**config.mk**
```make
export PLATFORM = ihp-sg13g2
export DESIGN_NAME = led_pwm_fader
export DESIGN_NICKNAME = d
export VERILOG_FILES = /design/src/rtl/led_pkg.sv /design/src/rtl/led_fade_chan.sv /design/src/rtl/led_pwm_fader.sv
export SDC_FILE = /design/constraint.sdc
export NUM_CORES = 1
export LEC_CHECK = 0
export BUFFER_PORTS_ARGS = -buffer_cell sg13g2_buf_2
export CAP_MARGIN = 10
export CORE_MARGIN = 20
export CORE_UTILIZATION = 40
export DETAILED_ROUTE_END_ITERATION = 12
export SLEW_MARGIN = 15
export SYNTH_ARGS = -nofsm -noshare
export SYNTH_HDL_FRONTEND = slang
export SYNTH_SLANG_ARGS = --single-unit
```
**constraint.sdc**
```tcl
create_clock -name clk_in -period 1.5 [get_ports clk_in]
set_input_delay 0.15 -clock clk_in [delete_from_list [all_inputs] [get_ports clk_in]]
set_output_delay 0.15 -clock clk_in [all_outputs]
set_load 0.02 [all_outputs]
```
**src/rtl/led_pkg.sv**
```systemverilog
// Shared types and constants for the LED fader; LED_GAMMA_EN adds the gamma-2.2 ROM.
// Pure package: no latency, no flow control.
package led_pkg;

  localparam int PWM_BITS_DEFAULT = 8;

  typedef enum logic [1:0] {OFF, UP, ON, DOWN} fade_state_t;

`ifdef LED_GAMMA_EN
  typedef logic [7:0] gamma_rom_t [256];

  // round(255*(x/255)^2.2) in exact integers: count k with (k+0.5)^5 <= x^11/255^6
  function automatic logic [7:0] gamma22_calc(input int x);
    logic [99:0] lhs, rhs, den, t;
    int g;
    den = 100'd1;
    for (int i = 0; i < 6; i++) den = den * 100'd255;
    lhs = 100'd32;
    for (int i = 0; i < 11; i++) lhs = lhs * 100'(x);
    g = 0;
    for (int k = 0; k < 255; k++) begin
      t   = 100'(2 * k + 1);
      rhs = t * t * t * t * t * den;
      if (rhs <= lhs) g++;
    end
    return 8'(g);
  endfunction

  function automatic gamma_rom_t gamma_rom_build();
    gamma_rom_t rom;
    for (int i = 0; i < 256; i++) rom[i] = gamma22_calc(i);
    return rom;
  endfunction

  localparam gamma_rom_t GAMMA22_ROM = gamma_rom_build();

  function automatic logic [7:0] gamma22(input logic [7:0] lvl);
    return GAMMA22_ROM[lvl];
  endfunction
`endif

endpackage

```
**src/rtl/led_fade_chan.sv**
```systemverilog
// One LED channel: fade FSM plus brightness level register.
// Level/state update on the edge after inputs; no backpressure.
module led_fade_chan
  import led_pkg::*;
#(
  parameter int PWM_BITS = PWM_BITS_DEFAULT
) (
  input  logic                clk_in,
  input  logic                rst_in,
  input  logic                led_in,
  input  logic [PWM_BITS-1:0] level_max,
  input  logic                step_tick,
  output logic [PWM_BITS-1:0] level,
  output logic                ramping
);

  fade_state_t         state_q, state_d;
  logic [PWM_BITS-1:0] level_q, level_d;

  always_ff @(posedge clk_in or posedge rst_in) begin
    if (rst_in) begin
      state_q <= OFF;
      level_q <= '0;
    end else begin
      state_q <= state_d;
      level_q <= level_d;
    end
  end

  // Direction change beats the ceiling check, which beats the tick step.
  always_comb begin
    state_d = state_q;
    level_d = level_q;
    case (state_q)
      OFF: begin
        level_d = '0;
        if (led_in) state_d = UP;
      end
      UP: begin
        if (!led_in) begin
          state_d = DOWN;
        end else if (level_q >= level_max) begin
          state_d = ON;
          level_d = level_max;
        end else if (step_tick) begin
          level_d = level_q + 1'b1;
          if (level_d == level_max) state_d = ON;
        end
      end
      ON: begin
        if (!led_in) begin
          state_d = DOWN;
        end else if (step_tick) begin
          if (level_q < level_max)      level_d = level_q + 1'b1;
          else if (level_q > level_max) level_d = level_q - 1'b1;
        end
      end
      DOWN: begin
        if (led_in) begin
          state_d = UP;
        end else if (level_q == '0) begin
          state_d = OFF;
        end else if (step_tick) begin
          level_d = level_q - 1'b1;
          if (level_d == '0) state_d = OFF;
        end
      end
      default: begin
        state_d = OFF;
        level_d = '0;
      end
    endcase
  end

  assign level   = level_q;
  assign ramping = (state_q == UP) || (state_q == DOWN);

endmodule

```
**src/rtl/led_pwm_fader.sv**
```systemverilog
// Multi-channel PWM LED fader with shared PWM counter and fade prescaler; LED_GAMMA_EN selects gamma-2.2 brightness.
// led_out/busy registered (1-cycle latency from level/state); no backpressure.
module led_pwm_fader
  import led_pkg::*;
#(
  parameter int NUM_LEDS = 4,
  parameter int PWM_BITS = PWM_BITS_DEFAULT,
  parameter int STEP_DIV = 4096
) (
  input  logic                clk_in,
  input  logic                rst_in,
  input  logic [NUM_LEDS-1:0] led_in,
  input  logic [PWM_BITS-1:0] level_max,
  output logic [NUM_LEDS-1:0] led_out,
  output logic                busy
);

  localparam logic [PWM_BITS-1:0] PWM_MAX = '1;
  localparam int PRE_W = (STEP_DIV > 1) ? $clog2(STEP_DIV) : 1;
  localparam logic [PRE_W-1:0] PRE_LAST = PRE_W'(STEP_DIV - 1);

  logic [PWM_BITS-1:0] pwm_cnt;
  logic [PRE_W-1:0]    prescaler;
  logic                step_tick;
  logic [PWM_BITS-1:0] level   [NUM_LEDS];
  logic [PWM_BITS-1:0] lvl_eff [NUM_LEDS];
  logic [NUM_LEDS-1:0] ramping;
  logic [NUM_LEDS-1:0] pwm_hit;

  assign step_tick = (prescaler == PRE_LAST);

  // PWM period is MAX cycles so level MAX is high on every count.
  always_ff @(posedge clk_in or posedge rst_in) begin
    if (rst_in) begin
      pwm_cnt   <= '0;
      prescaler <= '0;
    end else begin
      pwm_cnt   <= (pwm_cnt == PWM_MAX - 1'b1) ? '0 : pwm_cnt + 1'b1;
      prescaler <= step_tick ? '0 : prescaler + 1'b1;
    end
  end

`ifdef LED_GAMMA_EN
  if (PWM_BITS != 8) begin : g_bad_width
    $error("LED_GAMMA_EN requires PWM_BITS == 8");
  end
`endif

  for (genvar i = 0; i < NUM_LEDS; i++) begin : g_chan
    led_fade_chan #(.PWM_BITS(PWM_BITS)) u_chan (
      .clk_in    (clk_in),
      .rst_in    (rst_in),
      .led_in    (led_in[i]),
      .level_max (level_max),
      .step_tick (step_tick),
      .level     (level[i]),
      .ramping   (ramping[i])
    );
`ifdef LED_GAMMA_EN
    assign lvl_eff[i] = PWM_BITS'(gamma22(8'(level[i])));
`else
    assign lvl_eff[i] = level[i];
`endif
    assign pwm_hit[i] = (lvl_eff[i] > pwm_cnt);
  end

  always_ff @(posedge clk_in or posedge rst_in) begin
    if (rst_in) begin
      led_out <= '0;
      busy    <= 1'b0;
    end else begin
      led_out <= pwm_hit;
      busy    <= |ramping;
    end
  end

endmodule
```
# Word-level counts from Yosys, hierarchy flattened
# Index checks and enable logic that the tools add are counted.
# totals
register_bits	65
out_inout_bits	5
wordCells	227
# op_classes
n_mux	90
eq_ne	74
add_sub_neg	10
n_reduce_logical	25
magnitude_cmp	16
# ops
operator	count
8-bit 2-to-1 mux	41
8-bit case mux with 4 select lines	4
2-bit 2-to-1 mux	40
8-bit > comparator	8
8-bit zero test	8
2-bit != test, second input constant	32
8-bit by 1-bit adder with 8-bit output, second input constant	5
8-bit equality test	4
8-bit greater-or-equal comparator	4
8-bit less-than comparator	4
4-bit by 2-bit != test with 1-bit output, second input constant	8
4-bit by 3-bit != test with 1-bit output, second input constant	8
2-bit case mux with 4 select lines	4
8-bit AND reduction	4
8-bit by 1-bit subtractor with 8-bit output, second input constant	4
6-bit AND reduction	4
2-bit equality test, second input constant	8
12-bit by 1-bit adder with 12-bit output, second input constant	1
12-bit equality test, second input constant	1
12-bit 2-to-1 mux	1
3-bit by 1-bit != test with 1-bit output, second input constant	4
3-bit by 2-bit != test with 1-bit output, second input constant	4
2-bit by 1-bit equality test with 1-bit output, second input constant	4
8-bit equality test, second input constant	1
3 further kinds	9

# Logic depth before layout (Yosys ltp)
# depth
depth_word	7
ltp_mapped	12
ltp_nobuf	8

# Hierarchy
# From an unflattened synthesis, not the netlist that was laid out.
# hier_totals
cells_unflattened	957
hier_area_um2	12339.1
# modules_own_cells
module	n_inst	cells_per_inst	area_per_inst_um2
led_fade_chan at g_chan[2].u_chan ...	2	203	2380.3
led_pwm_fader	1	166	2601.8
led_fade_chan at g_chan[0].u_chan	1	198	2543.6
led_fade_chan at g_chan[1].u_chan	1	187	2433.0

# Least setup slack after synthesis
# OpenSTA, ideal clock, no wires.
# synth_timing
path_kind	reg2reg
start	register g_chan[2].u_chan.level_q[2]
end	register g_chan[2].u_chan.level_q[3]
stages_incl_launch_ff	11
setup_ns	0.122
t_required_ns	1.378
arrival_time_ns	1.328
path_slack_ns	0.050
period_less_slack_ns	1.450
path_cell_list	dfrbpq_1 buf_16 nor3_2 nand2_2 nor3_2 a21oi_2 o21ai_1 or3_1 buf_8 buf_16 mux2_1
# synth_via
elab_chain_cells	6
# synth_lines
element	line	text
start: declaration	led_fade_chan.sv:18	logic [PWM_BITS-1:0] level_q, level_d;
start signal: assignment	led_fade_chan.sv:26	level_q <= level_d;
8-bit by 1-bit subtractor with 8-bit output	led_fade_chan.sv:55, led_fade_chan.sv:64	
8-bit 2-to-1 mux	led_fade_chan.sv:55	else if (level_q > level_max) level_d = level_q - 1'b1;
8-bit 2-to-1 mux	led_fade_chan.sv:54	if (level_q < level_max) level_d = level_q + 1'b1;
8-bit 2-to-1 mux	led_fade_chan.sv:53	end else if (step_tick) begin
8-bit 2-to-1 mux	led_fade_chan.sv:51	if (!led_in) begin
8-bit case mux with 4 select lines	led_fade_chan.sv:34	case (state_q)
# Parallel ways exist; a longest one is shown, timed or not. The select of a mux whose other input is x is not followed.
# A chain may end at the register's enable or synchronous reset.

# Worst setup path after layout
# layout_timing
start	register prescaler[7]
end	register g_chan[2].u_chan.level_q[7]
# layout_via
elab_chain_cells	3
# layout_lines
element	line	text
start: declaration	led_pwm_fader.sv:23	logic [PRE_W-1:0] prescaler;
start signal: assignment	led_pwm_fader.sv:39	prescaler <= step_tick ? '0 : prescaler + 1'b1;
12-bit equality test (*)	led_pwm_fader.sv:30	assign step_tick = (prescaler == PRE_LAST);
3-bit by 2-bit != test with 1-bit output (no line) or 2-bit != test (tied branches)	n/a	
8-bit AND reduction (no line) (*)	n/a	
# Mark *: on every way between the ends. The rest lies on a longest branch, timed or not.

==> results.sh <==
export IMPL_outcome="finished with violations"
export IMPL_violations="max-fanout violations, negative setup slack"
export IMPL_comb_power_share_pct=56.5
export IMPL_cts_buffers=17
export IMPL_switching_power_mw=5.21
export IMPL_first_pass_iters=5
export IMPL_gp_congestion=0.473
export IMPL_p_int_mw=8.10
export IMPL_cts_path_max_buffers=2
export IMPL_setup_tns_ns=-1.26
export IMPL_synth_xor_area_share_pct=8.57
export IMPL_final_setup_viol_count=34
export IMPL_synth_seq_cells=65
export IMPL_required_ns=1.69
export IMPL_io_pins=19
export IMPL_die_width_um=223
export IMPL_whs_ns=0.118
export IMPL_drcViolationCount=0
export IMPL_whs_path_depth=3
export IMPL_hp_class="primary input to flip-flop"
export IMPL_end_kind="flip-flop"
export IMPL_vdd_drop_max_v=0.0144
export IMPL_grt_pass1_wl_mm=54.3
export IMPL_row_count=47
export IMPL_p_seq_share_pct=26.0
export IMPL_finalNetCount=1434
export IMPL_cts_root_buf="buf_8"
export IMPL_yosysUniqueCellTypes=36
export IMPL_first_global_vias=8654
export IMPL_crit_type="flip-flop to flip-flop"
export IMPL_hold_viol_final=0
export IMPL_synth_warning_count=1
export IMPL_tap_cells=0
export IMPL_layout_drive_gt1_share_pct=13.7
export IMPL_powerDensity_nw_per_um2=785
export IMPL_syn_num_nets=1087
export IMPL_pre_cts_ws_ns=-0.237
export IMPL_netlist_area_sq_um=13400
export IMPL_period_share_pct=105
export IMPL_wl_metal3_mm=15.3
export IMPL_reg2reg_depth=11
export IMPL_placed_cells=1349
export IMPL_synth_simple_gate_area_share_pct=31.2
export IMPL_clk_pin_slew_ns=0.03
export IMPL_p_total_mw=13.3
export IMPL_routed_wl_mm=34.8
export IMPL_synthMuxAreaShare_pct=3.93
export IMPL_dieArea_sq_um=49700
export IMPL_antenna_cells=0
export IMPL_leakage_nw=1060
export IMPL_wl_per_cell_um=24.3
export IMPL_final_antenna_net_count=0
export IMPL_track_usage_pct=9.31
export IMPL_arrival_ns=1.77
export IMPL_die_h_um=223
export IMPL_clock_latency_ns=0.31
export IMPL_drt_metal2_wl_mm=16.9
export IMPL_core_sq_um=32400
export IMPL_synth_comb_area_leader="simple AND/OR/NAND/NOR gates"
export IMPL_worst_pin_slew_ns=0.275
export IMPL_cp_max_fo=8
export IMPL_grt_max_degree=17
export IMPL_slew_violations=0
export IMPL_pwr_share_clk_pct=17.5
export IMPL_drt_iter0_drc=696
export IMPL_synth_compound_area_share_pct=20.6
export IMPL_antenna_found_initial=0
export IMPL_start_kind="flip-flop"
export IMPL_syn_to_final_growth_pct=26.9
export IMPL_tritoncts="built"
export IMPL_syn_inst=1073
export IMPL_setup_slack_ns=-0.0739
export IMPL_ys_seq_area_share_pct=23.8
export IMPL_finClkSkew_ns=0.0149
export IMPL_syn_mean_instance_area_sq_um=12.5
export IMPL_dp_hpwl_mm=26.6
export IMPL_rsz0062_at_grt="true"
export IMPL_p_sw_share_pct=39.1
export IMPL_via_per_inst=6.34
export IMPL_initial_core_util_pct=41.3
export IMPL_min_period_ns=1.57
export IMPL_stdcell_count=1433
export IMPL_drv_cap=0
export IMPL_timing_fmax_mhz=635
export IMPL_clock_sinks=65
export IMPL_drv_fanout=1
export IMPL_route_metal4_wl_mm=2.45
export IMPL_io_buffer_count=18
export IMPL_htree_levels=4
export IMPL_overflow=0
export IMPL_via_count=9088
export IMPL_slew_headroom_pct=89.0
## cell usage after synthesis (all sizes together)
master,instances,area share [%]
a221oi,35,3.8
or3,4,0.38
buf,109,9.7
nor3,56,4.1
a21o,16,1.5
nand2b,33,2.2
a21oi,63,4.4
o21ai,135,9.2
nor2,98,5.5
mux2,29,3.9
nand2,88,4.8
and3,3,0.28
nor4,23,1.9
xnor2,57,6.2
xor2,22,2.4
nand3b,8,0.76
nand4,27,2.2
or4,7,0.76
or2,12,0.81
a22oi,21,1.7
inv,56,2.3
dfrbpq,65,24
nand3,49,3.3
nor2b,35,2.4
and2,15,1.0
and4,7,0.76
## final timing paths
| kind | from | end | slack (ns) |
|---|---|---|---|
| min | led_in[2] | g_chan[2].u_chan.state_q[0] | 0.12 |
| min reg2reg | prescaler[11] | prescaler[11] | 0.34 |
| max in group asynchronous | rst_in | g_chan[3].u_chan.level[3] | 0.86 |
| min in group asynchronous | rst_in | prescaler[7] | 0.18 |
| max | prescaler[7] | g_chan[2].u_chan.level[7] | -0.07 |
| max reg2reg | prescaler[7] | g_chan[2].u_chan.level[7] | -0.07 |
## cells in the final DEF (no fill, tap or decap), drive strengths merged, types with 7 or more instances in the layout
master / n
a21oi: 63
and2: 15
nor4: 23
buf: 454
nor2b: 35
or4: 7
nor2: 98
xor2: 22
nor3: 56
dfrbpq: 65
a22oi: 21
a21o: 16
nand2: 88
nand2b: 33
a221oi: 35
nand3: 49
xnor2: 57
nand4: 27
or2: 12
nand3b: 8
inv: 71
and4: 7
mux2: 29
o21ai: 135
## power by group through the flow
stage	combinational, mW	clock [mW]	sequential [mW]
floorplan	5.02	0	3.19
global placement	6.64	0	3.45
detailed placement	6.74	0	3.45
CTS	7.04	2.37	3.45
global route	8.22	2.45	3.51
finish	7.52	2.34	3.46
## sequential cells by signal, summed over array words and instances, names as in the netlist
signal and flops:
g_chan.u_chan.level 32, pwm_cnt 8, g_chan.u_chan.state_q 8, led_out 4
busy 1, prescaler 12
## kinds of logic (layout without fill, tap and decap cells)
group           count (synthesis)  after routing
xor+xnor                       79             79
mux                            29             29
simple gates                  465            465
flops                          65             65
buf+inv                       165            525
compound gates                270            270
## per-stage QoR
step | instance area [sq um] | util (%)
after floorplan | 13400 | -
after global placement | 15200 | 46.8
after detailed placement | 15200 | 46.8
after CTS | 16500 | 50.9
after global routing | 17000 | 52.4
final | 17000 | 52.4
## per-layer routing
| layer | part of all wire [%] | track usage (%) | up-vias |
|---|---|---|---|
| Metal5 | 0.28 | 0 | - |
| Metal3 | 44 | 15.0 | 435 |
| Metal1 | - | - | 4515 |
| Metal4 | 7.0 | 0.152 | 10 |
| Metal2 | 49 | 22.9 | 4128 |
## cell type report
class | count | area (sq um)
clock buffers | 17 | 749
flip-flops and latches | 65 | 3220
fillers | 1918 | 15400
repair buffers | 437 | 3850
multi-input cells | 843 | 8770
inverters | 56 | 307
clock inverters | 15 | 81.6
## critical path: stages (launching register included)
cell,delay (ns)
dfrbpq_2,0.18
nand4_1,0.15
buf_2,0.13
nor3_2,0.18
buf_2,0.14
buf_8,0.08
buf_8,0.07
nor4_2,0.03
or3_2,0.24
buf_8,0.11
o21ai_1,0.09
o21ai_1,0.05
## timing repair
action	CTS	global route
endpoints found under the hold margin	0	0
resized for setup	41	50
hold buffers	0	0
setup buffers	32	21
cloned	0	0
pin swaps	36	70
endpoints found under the setup margin	38	40
Note: power is estimated with default switching activity, not from simulation.
